This run uses the IHP SG13G2 PDK with a modified .lib file. The gates' delay, capacitance and power values were changed, so the results differ from those of the original IHP SG13G2. The other PDK files (.lef, .gds, wire RC) are unchanged.

==> config.mk <==
export PLATFORM = ihp-sg13g2
export DESIGN_NAME = scan_pattern_sequencer_flat
export DESIGN_NICKNAME = d
export VERILOG_FILES = /design/src/rtl/scan_pkg.sv /design/src/rtl/scan_pattern_sequencer_if.sv /design/src/rtl/scan_unload_checker.sv /design/src/rtl/scan_pattern_sequencer.sv /design/src/flat_wrapper.sv
export SDC_FILE = /design/constraint.sdc
export NUM_CORES = 1
export LEC_CHECK = 0
export ABC_AREA = 0
export BUFFER_PORTS_ARGS = -buffer_cell sg13g2_buf_2
export CAP_MARGIN = 10
export CORE_ASPECT_RATIO = 0.9
export CORE_MARGIN = 18
export CORE_UTILIZATION = 53
export CTS_CLUSTER_DIAMETER = 120
export DETAILED_ROUTE_END_ITERATION = 8
export GPL_TIMING_DRIVEN = 0
export LIB_FILES = /design/modified/sg13g2_stdcell_typ_1p20V_25C.lib
export PLACE_DENSITY = 0.75
export SLEW_MARGIN = 20
export SYNTH_ARGS = -nofsm -noshare
export SYNTH_HDL_FRONTEND = slang
export SYNTH_SLANG_ARGS = --single-unit
==> constraint.sdc <==
create_clock -name scan_clock -period 5.57 [get_ports scan_clock]
set_input_delay 0.8355 -clock scan_clock [delete_from_list [all_inputs] [get_ports scan_clock]]
set_output_delay 0.8355 -clock scan_clock [all_outputs]
set_load 0.005 [all_outputs]
==> src/rtl/scan_pkg.sv <==
// rtl/scan_pkg.sv - shared scan sequencing types and MISR taps
package scan_pkg;

    typedef enum logic [2:0] {
        ST_IDLE,
        ST_SHIFT,
        ST_CAPTURE,
        ST_WAIT,
        ST_DRAIN
    } scan_state_t;

    // Feedback taps on bits 31, 27, 2 and 1.
    localparam logic [31:0] MISR_TAPS = 32'h8800_0006;

    function automatic logic misr_feedback(input logic [31:0] sig, input logic din);
        return (^(sig & MISR_TAPS)) ^ din;
    endfunction

endpackage

==> src/rtl/scan_pattern_sequencer_if.sv <==
// rtl/scan_pattern_sequencer_if.sv - pattern load handshake bundle
interface scan_pattern_sequencer_if #(
    parameter int CHAIN_LENGTH = 64
) ();
    logic                    pat_valid;
    logic                    pat_ready;
    logic [CHAIN_LENGTH-1:0] pat_stimulus;
    logic [CHAIN_LENGTH-1:0] pat_expect;
    logic [CHAIN_LENGTH-1:0] pat_mask;

    modport master (output pat_valid, pat_stimulus, pat_expect, pat_mask, input pat_ready);
    modport slave  (input pat_valid, pat_stimulus, pat_expect, pat_mask, output pat_ready);
endinterface

==> src/rtl/scan_unload_checker.sv <==
// rtl/scan_unload_checker.sv - unload compare, fail counting and optional MISR
// Signature compression is built only when SCAN_SEQ_MISR_EN is defined.
module scan_unload_checker
    import scan_pkg::*;
#(
    parameter int CHAIN_LENGTH = 64,
    parameter int CNT_W        = 16
) (
    input  logic                            scan_clock,
    input  logic                            reset,
    input  logic                            cmp_valid,
    input  logic [$clog2(CHAIN_LENGTH)-1:0] bit_idx,
    input  logic                            scan_out,
    input  logic [CHAIN_LENGTH-1:0]         exp_cur,
    input  logic [CHAIN_LENGTH-1:0]         msk_cur,
    output logic [CNT_W-1:0]                fail_count,
    output logic [31:0]                     signature
);
    localparam int BW = $clog2(CHAIN_LENGTH);
    localparam logic [BW-1:0] LAST = BW'(CHAIN_LENGTH - 1);

    logic          pat_fail;
    logic [BW-1:0] pos;
    logic          mism;
    logic          last_edge;

    // The chain presents its MSB first, so edge k carries bit CHAIN_LENGTH-1-k.
    assign pos       = LAST - bit_idx;
    assign mism      = cmp_valid && msk_cur[pos] && (scan_out != exp_cur[pos]);
    assign last_edge = (bit_idx == LAST);

    always_ff @(posedge scan_clock or posedge reset) begin
        if (reset) begin
            pat_fail   <= 1'b0;
            fail_count <= '0;
        end else if (cmp_valid) begin
            if (last_edge) begin
                if ((pat_fail || mism) && (fail_count != '1))
                    fail_count <= fail_count + CNT_W'(1);
                pat_fail <= 1'b0;
            end else if (mism) begin
                pat_fail <= 1'b1;
            end
        end
    end

`ifdef SCAN_SEQ_MISR_EN
    logic [31:0] misr;

    always_ff @(posedge scan_clock or posedge reset) begin
        if (reset)
            misr <= '0;
        else if (cmp_valid)
            misr <= {misr[30:0], misr_feedback(misr, scan_out)};
    end

    assign signature = misr;
`else
    assign signature = 32'h0;
`endif

endmodule

==> src/rtl/scan_pattern_sequencer.sv <==
// rtl/scan_pattern_sequencer.sv - scan chain load/capture/unload sequencer
// Optional signature MISR enabled by SCAN_SEQ_MISR_EN.
module scan_pattern_sequencer
    import scan_pkg::*;
#(
    parameter int CHAIN_LENGTH = 64,
    parameter int CNT_W        = 16
) (
    input  logic                     scan_clock,
    input  logic                     reset,
    scan_pattern_sequencer_if.slave  pat,
    input  logic                     flush,
    output logic                     scan_enable,
    output logic                     scan_in,
    output logic                     capture_enable,
    input  logic                     scan_out,
    output logic                     busy,
    output logic                     done,
    output logic [CNT_W-1:0]         pattern_count,
    output logic [CNT_W-1:0]         fail_count,
    output logic [31:0]              signature
);
    localparam int BW = $clog2(CHAIN_LENGTH);
    localparam logic [BW-1:0] LAST = BW'(CHAIN_LENGTH - 1);

    scan_state_t             state, next_state;
    logic [CHAIN_LENGTH-1:0] stim_sr, exp_nxt, msk_nxt, exp_cur, msk_cur;
    logic                    cmp_en;
    logic [BW-1:0]           bit_cnt;
    logic                    done_q;
    logic                    last_bit;
    logic                    cmp_valid;

    assign last_bit  = (bit_cnt == LAST);
    assign cmp_valid = ((state == ST_SHIFT) && cmp_en) || (state == ST_DRAIN);

    always_ff @(posedge scan_clock or posedge reset) begin
        if (reset)
            state <= ST_IDLE;
        else
            state <= next_state;
    end

    // A pending pattern in WAIT takes priority over flush.
    always_comb begin
        next_state = state;
        case (state)
            ST_IDLE:    if (pat.pat_valid) next_state = ST_SHIFT;
            ST_SHIFT:   if (last_bit) next_state = ST_CAPTURE;
            ST_CAPTURE: next_state = ST_WAIT;
            ST_WAIT: begin
                if (pat.pat_valid)
                    next_state = ST_SHIFT;
                else if (flush)
                    next_state = ST_DRAIN;
            end
            ST_DRAIN:   if (last_bit) next_state = ST_IDLE;
            default:    next_state = ST_IDLE;
        endcase
    end

    always_comb begin
        pat.pat_ready  = (state == ST_IDLE) || (state == ST_WAIT);
        scan_enable    = (state == ST_SHIFT) || (state == ST_DRAIN);
        scan_in        = (state == ST_SHIFT) ? stim_sr[CHAIN_LENGTH-1] : 1'b0;
        capture_enable = (state == ST_CAPTURE);
        busy           = (state != ST_IDLE);
        done           = done_q;
    end

    always_ff @(posedge scan_clock or posedge reset) begin
        if (reset) begin
            stim_sr       <= '0;
            exp_nxt       <= '0;
            msk_nxt       <= '0;
            exp_cur       <= '0;
            msk_cur       <= '0;
            cmp_en        <= 1'b0;
            bit_cnt       <= '0;
            pattern_count <= '0;
            done_q        <= 1'b0;
        end else begin
            done_q <= 1'b0;
            case (state)
                ST_IDLE, ST_WAIT: begin
                    if (pat.pat_valid) begin
                        stim_sr <= pat.pat_stimulus;
                        exp_nxt <= pat.pat_expect;
                        msk_nxt <= pat.pat_mask;
                        cmp_en  <= (state == ST_WAIT);
                        bit_cnt <= '0;
                    end else if ((state == ST_WAIT) && flush) begin
                        bit_cnt <= '0;
                    end
                end
                ST_SHIFT: begin
                    stim_sr <= {stim_sr[CHAIN_LENGTH-2:0], 1'b0};
                    bit_cnt <= last_bit ? '0 : bit_cnt + BW'(1);
                end
                ST_CAPTURE: begin
                    pattern_count <= pattern_count + CNT_W'(1);
                    exp_cur       <= exp_nxt;
                    msk_cur       <= msk_nxt;
                end
                ST_DRAIN: begin
                    bit_cnt <= last_bit ? '0 : bit_cnt + BW'(1);
                    if (last_bit)
                        done_q <= 1'b1;
                end
                default: ;
            endcase
        end
    end

    scan_unload_checker #(
        .CHAIN_LENGTH (CHAIN_LENGTH),
        .CNT_W        (CNT_W)
    ) u_checker (
        .scan_clock (scan_clock),
        .reset      (reset),
        .cmp_valid  (cmp_valid),
        .bit_idx    (bit_cnt),
        .scan_out   (scan_out),
        .exp_cur    (exp_cur),
        .msk_cur    (msk_cur),
        .fail_count (fail_count),
        .signature  (signature)
    );

endmodule
==> src/flat_wrapper.sv <==
// flat-port wrapper written by rule: the top's interface ports become plain ports
module scan_pattern_sequencer_flat import scan_pkg::*;
#(
    parameter int CHAIN_LENGTH = 64,
    parameter int CNT_W        = 16
)
  (scan_clock, reset, flush, scan_enable, scan_in, capture_enable, scan_out, busy, done, pattern_count, fail_count, signature, pat_pat_valid, pat_pat_stimulus, pat_pat_expect, pat_pat_mask, pat_pat_ready);
  scan_pattern_sequencer_if #(.CHAIN_LENGTH(CHAIN_LENGTH)) pat_i ();
  input  logic scan_clock;
  input  logic reset;
  input  logic flush;
  output logic scan_enable;
  output logic scan_in;
  output logic capture_enable;
  input  logic scan_out;
  output logic busy;
  output logic done;
  output logic [CNT_W-1:0] pattern_count;
  output logic [CNT_W-1:0] fail_count;
  output logic [31:0] signature;
  input wire logic [$bits(pat_i.pat_valid)-1:0] pat_pat_valid;
  input wire logic [$bits(pat_i.pat_stimulus)-1:0] pat_pat_stimulus;
  input wire logic [$bits(pat_i.pat_expect)-1:0] pat_pat_expect;
  input wire logic [$bits(pat_i.pat_mask)-1:0] pat_pat_mask;
  output wire logic [$bits(pat_i.pat_ready)-1:0] pat_pat_ready;
  assign pat_i.pat_valid = pat_pat_valid;
  assign pat_i.pat_stimulus = pat_pat_stimulus;
  assign pat_i.pat_expect = pat_pat_expect;
  assign pat_i.pat_mask = pat_pat_mask;
  assign pat_pat_ready = pat_i.pat_ready;
  scan_pattern_sequencer #(.CHAIN_LENGTH(CHAIN_LENGTH), .CNT_W(CNT_W)) u_core (.scan_clock(scan_clock), .reset(reset), .pat(pat_i), .flush(flush), .scan_enable(scan_enable), .scan_in(scan_in), .capture_enable(capture_enable), .scan_out(scan_out), .busy(busy), .done(done), .pattern_count(pattern_count), .fail_count(fail_count), .signature(signature));
endmodule
==> ihp-sg13g2_excerpts/config.mk <==
# Excerpt of ihp-sg13g2/config.mk
# The design's config.mk overrides what is set with ?=.
export DONT_USE_CELLS += \
sg13g2_lgcp_1 \
sg13g2_sighold \
sg13g2_slgcp_1 \
sg13g2_dfrbp_2
export MIN_ROUTING_LAYER    ?= Metal2
export MAX_ROUTING_LAYER    ?= Metal5
==> ihp-sg13g2_excerpts/tech.lef <==
# Excerpt of ihp-sg13g2/lef/sg13g2_tech.lef
LAYER Metal1
  TYPE ROUTING ;
  DIRECTION HORIZONTAL ;
  PITCH 0.42 ;
  WIDTH 0.16 ;
END Metal1
LAYER Metal2
  TYPE ROUTING ;
  DIRECTION VERTICAL ;
  PITCH 0.48 ;
  WIDTH 0.20 ;
END Metal2
LAYER Metal3
  TYPE ROUTING ;
  DIRECTION HORIZONTAL ;
  PITCH 0.42 ;
  WIDTH 0.20 ;
END Metal3
LAYER Metal4
  TYPE ROUTING ;
  DIRECTION VERTICAL ;
  PITCH 0.48 ;
  WIDTH 0.20 ;
END Metal4
LAYER Metal5
  TYPE ROUTING ;
  DIRECTION HORIZONTAL ;
  PITCH 0.42 ;
  WIDTH 0.20 ;
END Metal5
# Excerpt of ihp-sg13g2/lef/sg13g2_stdcell.lef
SITE CoreSite
  CLASS CORE ;
  SIZE 0.48 BY 3.78 ;
END CoreSite
==> ihp-sg13g2_excerpts/setRC.tcl <==
# Excerpt of ihp-sg13g2/setRC.tcl
# kohm/um and pF/um, for estimates until the routed wires are extracted.
set_layer_rc -layer Metal2 -resistance 2.53519E-03 -capacitance 1.69121E-04
set_layer_rc -layer Metal3 -resistance 1.54329E-03 -capacitance 1.82832E-04
set_layer_rc -layer Metal4 -resistance 6.31424E-04 -capacitance 1.66454E-04
set_layer_rc -layer Metal5 -resistance 6.84051E-04 -capacitance 8.57431E-05
set_wire_rc -signal -resistance 2.07259E-03 -capacitance 1.73072E-04
set_wire_rc -clock -resistance 2.48603E-03 -capacitance 1.44812E-04
==> ihp-sg13g2_excerpts/modified/cells.lib <==
/* Modified .lib (not the original IHP SG13G2 values) */
/* An excerpt, not the whole library; the values are the modified ones that the flow read. Cells:
   for some kinds of gate, the type with the most instances after synthesis (run 1). It also covers
   part of the worst setup path after synthesis (run 1). Some of that path's arcs have their delay
   table, with only the index points near the path's slews and loads. Of an arc's conditions, only
   those that set its delay on the path are kept. Further tables are examples, with their first few
   index points only. Other cells, attributes and tables are omitted. */
/* /design/modified/sg13g2_stdcell_typ_1p20V_25C.lib (modified) */
library (sg13g2_stdcell_typ_1p20V_25C) {
  delay_model : table_lookup;
  capacitive_load_unit (1,pf);
  leakage_power_unit : "1pW";
  time_unit : "1ns";
  voltage_unit : "1V";
  nom_voltage : 1.2;
  power_lut_template (POWER_7x7ds1) {
    variable_1 : input_transition_time;
    variable_2 : total_output_net_capacitance;
  }
  lu_table_template (TIMING_DELAY_7x7ds1) {
    variable_1 : input_net_transition;
    variable_2 : total_output_net_capacitance;
  }
  power_lut_template (passive_POWER_7x1ds1) {
    variable_1 : input_transition_time;
  }
  cell (sg13g2_a22oi_1) {
    area : 10.8486;
    cell_leakage_power : 87.485;
    pin (Y) {
      direction : "output";
      function : "!((A1*A2)+(B1*B2))";
      max_capacitance : 0.3;
      timing () {
        related_pin : "A1";
        timing_sense : negative_unate;
        timing_type : combinational;
        cell_rise (TIMING_DELAY_7x7ds1) {
          index_1 ("0.0186, 0.0966, 0.174");
          index_2 ("0.001, 0.0234");
          values ( \
            "0.0340674, 0.116897", \
            "0.0516776, 0.137879", \
            "0.0621498, 0.155345" \
          );
        }
      }
    }
    pin (A1) {
      direction : "input";
      capacitance : 0.00288636;
      rise_capacitance : 0.00286493;
      fall_capacitance : 0.00290778;
    }
    pin (A2) {
      direction : "input";
      capacitance : 0.00287899;
      rise_capacitance : 0.00292677;
      fall_capacitance : 0.00283123;
    }
    pin (B1) {
      direction : "input";
      capacitance : 0.00282522;
      rise_capacitance : 0.0029528;
      fall_capacitance : 0.00269765;
    }
    pin (B2) {
      direction : "input";
      capacitance : 0.00280431;
      rise_capacitance : 0.00286327;
      fall_capacitance : 0.00274536;
    }
  }
  cell (sg13g2_and2_1) {
    area : 9.072;
    cell_leakage_power : 74.3094;
    pin (X) {
      direction : "output";
      function : "(A*B)";
      max_capacitance : 0.3;
      timing () {
        related_pin : "A";
        timing_sense : positive_unate;
        timing_type : combinational;
        cell_rise (TIMING_DELAY_7x7ds1) {
          index_1 ("0.0186, 0.0966, 0.174");
          index_2 ("0.001, 0.0234");
          values ( \
            "0.0417674, 0.0851017", \
            "0.0620469, 0.105994", \
            "0.0753549, 0.119823" \
          );
        }
      }
    }
    pin (A) {
      direction : "input";
      capacitance : 0.00355958;
      rise_capacitance : 0.00356212;
      fall_capacitance : 0.00355704;
    }
    pin (B) {
      direction : "input";
      capacitance : 0.00355057;
      rise_capacitance : 0.0036253;
      fall_capacitance : 0.00347584;
    }
  }
  cell (sg13g2_buf_1) {
    area : 7.2576;
    cell_leakage_power : 47.4363;
    pin (X) {
      direction : "output";
      function : "A";
      max_capacitance : 0.3;
      timing () {
        related_pin : "A";
        timing_sense : positive_unate;
        timing_type : combinational;
        cell_rise (TIMING_DELAY_7x7ds1) {
          index_1 ("0.0186, 0.0966, 0.174");
          index_2 ("0.001, 0.0234, 0.039, 0.0648, 0.108");
          values ( \
            "0.0308146, 0.0714953, 0.0985124, 0.143108, 0.217601", \
            "0.0514441, 0.0925214, 0.119582, 0.164108, 0.238715", \
            "0.0643486, 0.105883, 0.132893, 0.177493, 0.252" \
          );
        }
      }
    }
    pin (A) {
      direction : "input";
      capacitance : 0.00237656;
      rise_capacitance : 0.00240737;
      fall_capacitance : 0.00234575;
    }
  }
  cell (sg13g2_dfrbpq_1) {
    area : 48.9888;
    cell_leakage_power : 275.679;
    pin (Q) {
      direction : "output";
      function : "IQ";
      max_capacitance : 0.3;
      timing () {
        related_pin : "CLK";
        timing_sense : non_unate;
        timing_type : rising_edge;
        cell_rise (TIMING_DELAY_7x7ds1) {
          index_1 ("0.0186, 0.0966, 0.174");
          index_2 ("0.001, 0.0234, 0.039");
          values ( \
            "0.115671, 0.163951, 0.196005", \
            "0.143473, 0.192179, 0.224319", \
            "0.162468, 0.211085, 0.243217" \
          );
        }
      }
    }
    pin (CLK) {
      direction : "input";
      capacitance : 0.00285277;
      rise_capacitance : 0.00305843;
      fall_capacitance : 0.00261283;
      internal_power () {
        rise_power (passive_POWER_7x1ds1) {
          index_1 ("0.0186, 0.0966");
          values ( \
            "0.0109363, 0.0105539" \
          );
        }
      }
    }
    pin (D) {
      direction : "input";
      capacitance : 0.00146221;
      rise_capacitance : 0.00145182;
      fall_capacitance : 0.00147261;
    }
    pin (RESET_B) {
      direction : "input";
      capacitance : 0.00523926;
      rise_capacitance : 0.00524949;
      fall_capacitance : 0.00523073;
    }
    ff (IQ,IQN) {
      clear : "RESET_B'";
      clocked_on : "CLK";
      next_state : "D";
    }
  }
  cell (sg13g2_inv_1) {
    area : 5.4432;
    cell_leakage_power : 30.2415;
    pin (Y) {
      direction : "output";
      function : "!(A)";
      max_capacitance : 0.3;
      timing () {
        related_pin : "A";
        timing_sense : negative_unate;
        timing_type : combinational;
        cell_rise (TIMING_DELAY_7x7ds1) {
          index_1 ("0.0186, 0.0966, 0.174");
          index_2 ("0.001, 0.0234");
          values ( \
            "0.010488, 0.0432974", \
            "0.020315, 0.0649633", \
            "0.0252242, 0.0821253" \
          );
        }
      }
    }
    pin (A) {
      direction : "input";
      capacitance : 0.00341227;
      rise_capacitance : 0.00347385;
      fall_capacitance : 0.00335069;
    }
  }
  cell (sg13g2_mux2_1) {
    area : 18.144;
    cell_leakage_power : 155.194;
    pin (X) {
      direction : "output";
      function : "(!S*A0)+(S*A1)";
      max_capacitance : 0.3;
      timing () {
        related_pin : "S";
        timing_sense : negative_unate;
        timing_type : combinational;
        when : "(A0 * !A1)";
        cell_fall (TIMING_DELAY_7x7ds1) {
          index_1 ("0.0966, 0.174");
          index_2 ("0.001, 0.0234, 0.039");
          values ( \
            "0.165112, 0.228477, 0.263276", \
            "0.185535, 0.248787, 0.283729" \
          );
        }
      }
      internal_power () {
        related_pin : "S";
        rise_power (POWER_7x7ds1) {
          index_1 ("0.0186, 0.0966");
          index_2 ("0.001, 0.0234, 0.039");
          values ( \
            "0.00889523, 0.00926822, 0.00929517", \
            "0.00880572, 0.0091598, 0.00921703" \
          );
        }
      }
    }
    pin (A0) {
      direction : "input";
      capacitance : 0.00258591;
      rise_capacitance : 0.0026254;
      fall_capacitance : 0.00254641;
    }
    pin (A1) {
      direction : "input";
      capacitance : 0.00268269;
      rise_capacitance : 0.00272202;
      fall_capacitance : 0.00264336;
    }
    pin (S) {
      direction : "input";
      capacitance : 0.00469679;
      rise_capacitance : 0.00473983;
      fall_capacitance : 0.00465375;
    }
  }
  cell (sg13g2_nand2_1) {
    area : 7.2576;
    cell_leakage_power : 49.5598;
    pin (Y) {
      direction : "output";
      function : "!(A*B)";
      max_capacitance : 0.3;
      timing () {
        related_pin : "A";
        timing_sense : negative_unate;
        timing_type : combinational;
        cell_rise (TIMING_DELAY_7x7ds1) {
          index_1 ("0.0186, 0.0966, 0.174");
          index_2 ("0.001, 0.0234, 0.039");
          values ( \
            "0.0122677, 0.0469046, 0.0702518", \
            "0.023601, 0.069937, 0.0941171", \
            "0.0292568, 0.0881863, 0.115254" \
          );
        }
      }
      internal_power () {
        related_pin : "B";
        rise_power (POWER_7x7ds1) {
          index_1 ("0.0186, 0.0966, 0.174");
          index_2 ("0.001, 0.0234");
          values ( \
            "0.00172634, 0.00185691", \
            "0.00159133, 0.00173643", \
            "0.00169429, 0.00168186" \
          );
        }
      }
    }
    pin (A) {
      direction : "input";
      capacitance : 0.00277049;
      rise_capacitance : 0.00281053;
      fall_capacitance : 0.00273045;
    }
    pin (B) {
      direction : "input";
      capacitance : 0.002859;
      rise_capacitance : 0.00297219;
      fall_capacitance : 0.00274579;
    }
  }
  cell (sg13g2_nor2_1) {
    area : 7.2576;
    cell_leakage_power : 38.974;
    pin (Y) {
      direction : "output";
      function : "!(A+B)";
      max_capacitance : 0.3;
      timing () {
        related_pin : "A";
        timing_sense : negative_unate;
        timing_type : combinational;
        cell_rise (TIMING_DELAY_7x7ds1) {
          index_1 ("0.0186, 0.0966");
          index_2 ("0.001, 0.0234, 0.039");
          values ( \
            "0.0348168, 0.143521, 0.218038", \
            "0.0544568, 0.169353, 0.24412" \
          );
        }
      }
    }
    pin (A) {
      direction : "input";
      capacitance : 0.0035576;
      rise_capacitance : 0.00352425;
      fall_capacitance : 0.00359094;
    }
    pin (B) {
      direction : "input";
      capacitance : 0.0034153;
      rise_capacitance : 0.00350154;
      fall_capacitance : 0.00332905;
    }
  }
  cell (sg13g2_o21ai_1) {
    area : 9.072;
    cell_leakage_power : 86.1152;
    pin (Y) {
      direction : "output";
      function : "!((A1+A2)*B1)";
      max_capacitance : 0.3;
      timing () {
        related_pin : "A1";
        timing_sense : negative_unate;
        timing_type : combinational;
        cell_rise (TIMING_DELAY_7x7ds1) {
          index_1 ("0.0186, 0.0966");
          index_2 ("0.001, 0.0234, 0.039");
          values ( \
            "0.0441154, 0.147594, 0.218449", \
            "0.0629299, 0.168981, 0.240024" \
          );
        }
      }
    }
    pin (A1) {
      direction : "input";
      capacitance : 0.00377614;
      rise_capacitance : 0.00387988;
      fall_capacitance : 0.00367239;
    }
    pin (A2) {
      direction : "input";
      capacitance : 0.00374147;
      rise_capacitance : 0.00395084;
      fall_capacitance : 0.0035321;
    }
    pin (B1) {
      direction : "input";
      capacitance : 0.00359479;
      rise_capacitance : 0.00369557;
      fall_capacitance : 0.003494;
    }
  }
  cell (sg13g2_or4_1) {
    area : 14.5152;
    cell_leakage_power : 75.7065;
    pin (X) {
      direction : "output";
      function : "(A+B+C+D)";
      max_capacitance : 0.3;
      timing () {
        related_pin : "A";
        timing_sense : positive_unate;
        timing_type : combinational;
        cell_rise (TIMING_DELAY_7x7ds1) {
          index_1 ("0.0186, 0.0966, 0.174");
          index_2 ("0.001, 0.0234, 0.039");
          values ( \
            "0.062146, 0.126216, 0.166866", \
            "0.10178, 0.165709, 0.206373", \
            "0.129167, 0.194232, 0.234748" \
          );
        }
      }
    }
    pin (A) {
      direction : "input";
      capacitance : 0.00232906;
      rise_capacitance : 0.00234092;
      fall_capacitance : 0.00231721;
    }
    pin (B) {
      direction : "input";
      capacitance : 0.00224744;
      rise_capacitance : 0.00227903;
      fall_capacitance : 0.00221585;
    }
    pin (C) {
      direction : "input";
      capacitance : 0.00221795;
      rise_capacitance : 0.00226383;
      fall_capacitance : 0.00217208;
    }
    pin (D) {
      direction : "input";
      capacitance : 0.00214406;
      rise_capacitance : 0.00223791;
      fall_capacitance : 0.00205021;
    }
  }
  cell (sg13g2_tielo) {
    area : 7.2576;
    cell_leakage_power : 54.9556;
    pin (L_LO) {
      direction : "output";
      function : "0";
    }
  }
  cell (sg13g2_xnor2_1) {
    area : 14.5152;
    cell_leakage_power : 101.279;
    pin (Y) {
      direction : "output";
      function : "!(A^B)";
      max_capacitance : 0.3;
      timing () {
        related_pin : "A";
        timing_sense : non_unate;
        timing_type : combinational;
        cell_rise (TIMING_DELAY_7x7ds1) {
          index_1 ("0.0186, 0.0966, 0.174");
          index_2 ("0.001, 0.0234, 0.039");
          values ( \
            "0.0495005, 0.169638, 0.251476", \
            "0.0745634, 0.198911, 0.28108", \
            "0.090133, 0.224194, 0.307073" \
          );
        }
      }
    }
    pin (A) {
      direction : "input";
      capacitance : 0.00657749;
      rise_capacitance : 0.00661633;
      fall_capacitance : 0.00653866;
    }
    pin (B) {
      direction : "input";
      capacitance : 0.00595332;
      rise_capacitance : 0.00597824;
      fall_capacitance : 0.0059284;
    }
  }
}
Results with the modified .lib:
======== The excerpt's cells in the synthesized netlist (run 1) ========
cells by type
  library cell      count  total area (um2)
  dfrbpq_1          364    17,831.9
  mux2_1            300    5,443.2
  nand2_1           149    1,081.4
  buf_1             90     653.2
  a22oi_1           65     705.2
  nor2_1            32     232.2
  xnor2_1           28     406.4
  and2_1            16     145.2
  o21ai_1           15     136.1
  inv_1             11     59.9
  or4_1             1      14.5
  tielo             1      7.3
  other types (22)  128    2,139.2
  total             1,200  28,855.6

======== Worst setup path after synthesis (run 1), arc by arc ========
OpenSTA, ideal clock, no wires.
launch
  kind .................................... input-to-reg
  arrival at the input port ............... 0.8355 ns
arc by arc
  library cell  timing arc  edge in and out  slew at the input (ns)  load (pF)  arc delay (ns)  arrival at the output (ns)
  buf_1         A to X      rise to rise     0.0000                  0.0220     0.0640          0.8995
  and2_1        A to X      rise to rise     0.0607                  0.0024     0.0555          0.9549
  buf_1         A to X      rise to rise     0.0161                  0.0132     0.0522          1.0071
  buf_1         A to X      rise to rise     0.0390                  0.0241     0.0782          1.0853
  buf_1         A to X      rise to rise     0.0660                  0.0474     0.1258          1.2111
  mux2_1        S to X      rise to fall     0.1244                  0.0015     0.1738          1.3849
at the end point
  data arrival time ....................... 1.3849 ns
  required time ........................... 5.4803 ns
  setup slack ............................. 4.0954 ns

Results with the modified .lib:
==> impl_metrics.toml, run 1 <==
[status]
status = "finished clean"

[floorplanning]
ioPinCount = 267
nWellTaps = 0
die_w_microns = 282.0
die-area_sq_um = 72570
core_sq_um = 53780
start_util = 0.5366
core.rowCount = 58
die_h_microns = 257.4

[global_routing]
antenna_found_initial = 0
grt-ovfl-total = 0
grt_first_pass_wirelength_microns = 85160
grt_use_total = 0.1020
grt_pass1_vias = 11400
grt_max_degree = 9

[routing]
drtIter0Drc = 506
wl_microns = 57560
routedWlPerCell_microns = 34.78
first_pass_iters = 4
ant_nets = 0
viasPerCell = 6.312
vias = 10450
drc = 0

[sta]
hold_viol = 0
fin_ws_ns = 3.331
setup_viol = 0
rsz0062_at_grt = "no"
slew_violations = 0
relSlewSlack = 0.8870
tightest_slew_ns = 0.2834
fin_worst_skew_ns = 0.003494
fmax_mhz = 446.5
finalSetupTns_ns = 0
drv_fanout = 0
fin_crit_ns = 2.240
post-route-period-util = 0.4021

[critical_path]
cp-end-kind = "register"
cp_max_fo = 8
crit_arrival_ns = 2.33
worstSetupPathType = "reg2reg"
crit_required_ns = 5.66
cp-start-kind = "register"

[pwr]
power.density_nw_per_um2 = 258.4
p_leak_nw = 1200
ir_worst_vdd_v = 0.004943

[logic_synthesis]
syn_area_per_cell_sq_um = 24.05
synth-xor-area-share = 0.01811
synth_comb_area_leader = "multiplexers"
yosys_warnings = 1
seq_area_frac_synth = 0.6180
yosysUniqueCellTypes = 34
syn_inst = 1200
synth_mux_area_frac = 0.2111
netlist_area_sq_um = 28860
ys_ff_latch = 364
synth-compound-area-share = 0.03242
synth-simple-area-share = 0.08023

[placement]
place_ws_ns = 3.294
gp_congestion = 0.5538
place_area_sq_um = 32160
dpl.hpwl_microns = 45490
port_buffers = 233

[clock_network]
h-tree-depth = 3
clk_pin_slew_ns = 0.02
clkSinkCount = 364
post_cts_resized = 0
hold_buffers = 0
cts_root_buf = "buf_8"
cts_tree = "built"
insertion_delay_ns = 0.18
cts_buffers = 55
cts.path.max_buffers = 3
cts_setup_buffers = 0

[cells_and_area]
layout_common_cells = "364 x dfrbpq_1, 300 x mux2_1, 238 x buf_2"
layout_commonest_cell = "dfrbpq_1"
drive_above_1_share = 0.1940
synthToLayoutAreaGrowth_pct = 19.77
nFillCells = 2452
num_antenna_cells = 0
final_nets = 1851
final_util = 0.6427
final_area_sq_um = 34560

[min_path]
hold_class = "reg2reg"

[run]
cap_violations = 0
[cell usage after synthesis]
library cell | n | area (sq um)
a221oi_1 | 1 | 14.52
a22oi_1 | 65 | 705.2
buf_2 | 5 | 45.36
nand3_1 | 11 | 99.79
or3_1 | 1 | 12.70
inv_1 | 11 | 59.88
buf_16 | 5 | 226.8
a21o_1 | 2 | 25.40
o21ai_1 | 15 | 136.1
nor4_2 | 6 | 130.6
and3_2 | 1 | 12.70
nor2b_1 | 10 | 90.72
and4_1 | 6 | 87.09
nor2_2 | 3 | 32.66
a21oi_1 | 6 | 54.43
nand2_1 | 149 | 1081
nor3_1 | 10 | 90.72
nand3b_1 | 2 | 25.40
mux4_1 | 17 | 647.7
nor2_1 | 32 | 232.2
nand2_2 | 1 | 10.89
buf_4 | 5 | 72.58
or4_1 | 1 | 14.52
mux2_1 | 300 | 5443
and2_1 | 16 | 145.2
tielo | 1 | 7.258
xor2_1 | 8 | 116.1
nand2b_1 | 7 | 63.50
nor4_1 | 2 | 21.77
xnor2_1 | 28 | 406.4
buf_1 | 90 | 653.2
buf_8 | 4 | 94.35
dfrbpq_1 | 364 | 17830
nand4_1 | 15 | 163.3
[registers in the layout (all words and copies together), names as in the netlist, 6 cells and up]
name                         cells
u_core.u_checker.fail_count     16
u_core.msk_cur                  64
u_core.bit_cnt                   6
u_core.pattern_count            16
u_core.exp_nxt                  64
u_core.msk_nxt                  64
u_core.exp_cur                  64
u_core.stim_sr                  64
[per-layer routing]
| layer | part of all wire | routed length, microns | track usage | vias up |
|---|---|---|---|---|
| Metal3 | 0.46 | 26320 | 0.1693 | 185 |
| Metal5 | 0.00075 | 43 | 0 | - |
| Metal4 | 0.019 | 1120 | 0 | 6 |
| Metal2 | 0.52 | 30080 | 0.2473 | 4869 |
| Metal1 | - | - | - | 5386 |
[final cells by class]
type                       instances  area, sq um  area share
inverter                          11        59.88    0.001732
clock inverter                     1        10.89   0.0003150
clock buffer                      57         2390     0.06914
multi-input combinational        715         9867      0.2855
sequential                       364        17830      0.5159
buffer                           109         1092     0.03160
tie                               32        232.2    0.006720
timing repair buffer             366         3079     0.08909
[worst paths after layout]
path	startpoint	to	slack [ns]	cells past startpoint
setup / recovery	u_core.bit_cnt[2]$_DFFE_PP0P_	u_core.u_checker.fail_count[5]$_DFFE_PP0P_	3.33	17
hold / removal	u_core.stim_sr[50]$_DFFE_PP0P_	u_core.stim_sr[50]$_DFFE_PP0P_	0.19	2
setup reg to reg	u_core.bit_cnt[2]$_DFFE_PP0P_	u_core.u_checker.fail_count[5]$_DFFE_PP0P_	3.33	17
hold reg to reg	u_core.stim_sr[50]$_DFFE_PP0P_	u_core.stim_sr[50]$_DFFE_PP0P_	0.19	2
max in group asynchronous	reset	u_core.msk_cur[58]$_DFFE_PP0P_	4.02	7
min in group asynchronous	reset	u_core.exp_nxt[33]$_DFFE_PP0P_	1.01	4
[kinds of logic after synthesis]
| logic type | after synthesis |
|---|---|
| simple gates | 273 |
| xor+xnor | 36 |
| flops | 364 |
| buf+inv | 120 |
| other cells | 1 |
| mux | 317 |
| compound gates | 89 |
[critical path: stages (launching register included)]
cell and delay, ns:
dfrbpq_1 0.16, buf_16 0.05, buf_1 0.20, buf_16 0.09, buf_1 0.22, buf_8 0.09
buf_1 0.16, mux2_1 0.16, o21ai_1 0.04, nor4_1 0.22, or4_1 0.15, a21oi_1 0.04
a221oi_1 0.13, buf_4 0.10, buf_16 0.05, buf_1 0.10, nand4_1 0.07, xnor2_1 0.10
[where the power goes]
part / internal, W / total [W] / switching, W
sequential: 0.00440 / 0.00463 / 0.000222
clock: 0.00217 / 0.00293 / 0.000760
combinational: 0.000837 / 0.00137 / 0.000535
total: 0.00741 / 0.00893 / 0.00152
[stage by stage]
step | hold WS, ns | std cells | power, W
after detailed placement | 0.1841 | 1597 | 0.006011
final | 0.1875 | 1655 | 0.008931
after global placement | 0.1818 | 1464 | 0.005920
after global routing | 0.1916 | 1655 | 0.009185
after floorplan | 0.1765 | 1231 | 0.005590
after CTS | 0.1876 | 1655 | 0.008950
(Power assumes the default switching activity.)
==> run 2, diff against run 1 <==
--- a/config.mk
+++ b/config.mk
@@ -10,7 +10,7 @@
 export CAP_MARGIN = 10
 export CORE_ASPECT_RATIO = 0.9
 export CORE_MARGIN = 18
-export CORE_UTILIZATION = 53
+export CORE_UTILIZATION = 51
 export CTS_CLUSTER_DIAMETER = 120
 export DETAILED_ROUTE_END_ITERATION = 8
 export GPL_TIMING_DRIVEN = 0
==> constraint.sdc (replaced) <==
create_clock -name scan_clock -period 1.8 [get_ports scan_clock]
set_input_delay 0.27 -clock scan_clock [delete_from_list [all_inputs] [get_ports scan_clock]]
set_output_delay 0.27 -clock scan_clock [all_outputs]
set_load 0.005 [all_outputs]
Results with the modified .lib:
==> impl_metrics.toml, run 2 (synthesis results as in run 1) <==
[floorplanning]
core_sq_um = 55770
die-area_sq_um = 75030
start_util = 0.5174
die_h_microns = 261.7
ioPinCount = 267
core.rowCount = 59
nWellTaps = 0
die_w_microns = 286.7

[sta]
fmax_mhz = 585.7
relSlewSlack = 0.9203
finalSetupTns_ns = 0
hold_viol = 0
post-route-period-util = 0.9486
fin_crit_ns = 1.707
rsz0062_at_grt = "no"
drv_fanout = 0
slew_violations = 0
fin_worst_skew_ns = 0.009468
tightest_slew_ns = 0.1999
setup_viol = 0

[placement]
gp_congestion = 0.5637
port_buffers = 233
dpl.hpwl_microns = 44760

[critical_path]
cp_max_fo = 8
rr_worst_depth = 15
crit_arrival_ns = 1.80
worstSetupPathType = "reg2reg"
cp-end-kind = "register"
cp-start-kind = "register"
crit_required_ns = 1.90

[clock_network]
cts_root_buf = "buf_8"
h-tree-depth = 3
cts.path.max_buffers = 3
cts_buffers = 55
clkSinkCount = 364
insertion_delay_ns = 0.19
clk_pin_slew_ns = 0.02
cts_tree = "built"

[global_routing]
antenna_found_initial = 0
grt_use_total = 0.09684
grt_pass1_vias = 11270
grt_max_degree = 9
grt-ovfl-total = 0
grt_first_pass_wirelength_microns = 83740

[routing]
vias = 10330
routedWlPerCell_microns = 34.10
wl_microns = 56400
viasPerCell = 6.247
drtIter0Drc = 430
ant_nets = 0
first_pass_iters = 4
drc = 0

[cells_and_area]
nFillCells = 2611
final_nets = 1850
layout_common_cells = "363 x dfrbpq_1, 300 x mux2_1, 242 x buf_2"
num_antenna_cells = 0
synthToLayoutAreaGrowth_pct = 20.02
final_util = 0.6210
layout_commonest_cell = "dfrbpq_1"
drive_above_1_share = 0.2013

[min_path]
hold_depth = 2
hold_class = "reg2reg"

[pwr]
power.density_nw_per_um2 = 799.2
p_leak_nw = 1315
ir_worst_vdd_v = 0.02044

[run]
cap_violations = 0

[status]
status = "finished clean"
run 2: worst max-delay path, stage by stage, from the launching register on:
cell      delay, ns
dfrbpq_2       0.14
buf_16         0.05
buf_8          0.06
buf_16         0.04
buf_8          0.05
mux2_1         0.15
mux4_1         0.25
and2_1         0.07
nor4_2         0.16
mux2_1         0.19
a221oi_1       0.10
buf_4          0.10
buf_16         0.04
buf_4          0.06
nand4_1        0.06
xnor2_1        0.09
run 2: final timing paths:
check	endpoint	start	slack (ns)
setup / recovery	u_core.u_checker.fail_count[10]$_DFFE_PP0P_	u_core.bit_cnt[2]$_DFFE_PP0P_	0.09
hold / removal	u_core.stim_sr[13]$_DFFE_PP0P_	u_core.stim_sr[13]$_DFFE_PP0P_	0.19
setup reg to reg	u_core.u_checker.fail_count[10]$_DFFE_PP0P_	u_core.bit_cnt[2]$_DFFE_PP0P_	0.09
hold reg to reg	u_core.stim_sr[13]$_DFFE_PP0P_	u_core.stim_sr[13]$_DFFE_PP0P_	0.19
max in group asynchronous	u_core.exp_nxt[24]$_DFFE_PP0P_	reset	0.86
min in group asynchronous	u_core.msk_nxt[6]$_DFFE_PP0P_	reset	0.43
run 2: repair_timing:
item	4_1_cts	5_1_grt
endpoints found under the setup margin	17	15
pin swaps	1	4
setup buffers	1	0
hold buffers	0	0
gates resized for setup	12	6
run 2: layout make-up:
cell class	instances	area, sq um	area share
Timing Repair Buffer	365	3143	0.09073
Tie cell	32	232.2	0.006705
Clock buffer	57	2390	0.06899
Buffer	109	1092	0.03154
Inverter	11	67.13	0.001938
Multi-Input combinational cell	715	9867	0.2849
Clock inverter	1	10.89	0.0003143
Sequential cell	364	17830	0.5149
run 2: report_power, final:
group          switching [W]  internal [W]  total [W]
combinational        0.00164       0.00269    0.00432
sequential          0.000674        0.0136     0.0143
clock                0.00234       0.00672    0.00905
run 2: stage by stage:
step | power [W] | cells | hold slack [ns] | setup slack [ns] | cell area [sq um]
final | 0.02768 | 1654 | 0.1862 | 0.09258 | 34640
after global routing | 0.02847 | 1654 | 0.1660 | 0.008833 | 34640
after CTS | 0.02769 | 1654 | 0.1686 | 0.009269 | 34610
after detailed placement | 0.01855 | 1595 | 0.1846 | -0.4949 | 32150
after global placement | 0.01815 | 1464 | 0.1820 | 0.1161 | 31200
after floorplan | 0.01720 | 1231 | 0.1765 | 0.5445 | 29090
run 2: layer usage:
layer   vias to the layer above  global-route usage  routed length (microns)
Metal5                        -                   0                       49
Metal4                        2           0.0006238                      818
Metal3                      142              0.1599                    25600
Metal2                     4794              0.2333                    29930
Metal1                     5394                   -                        -
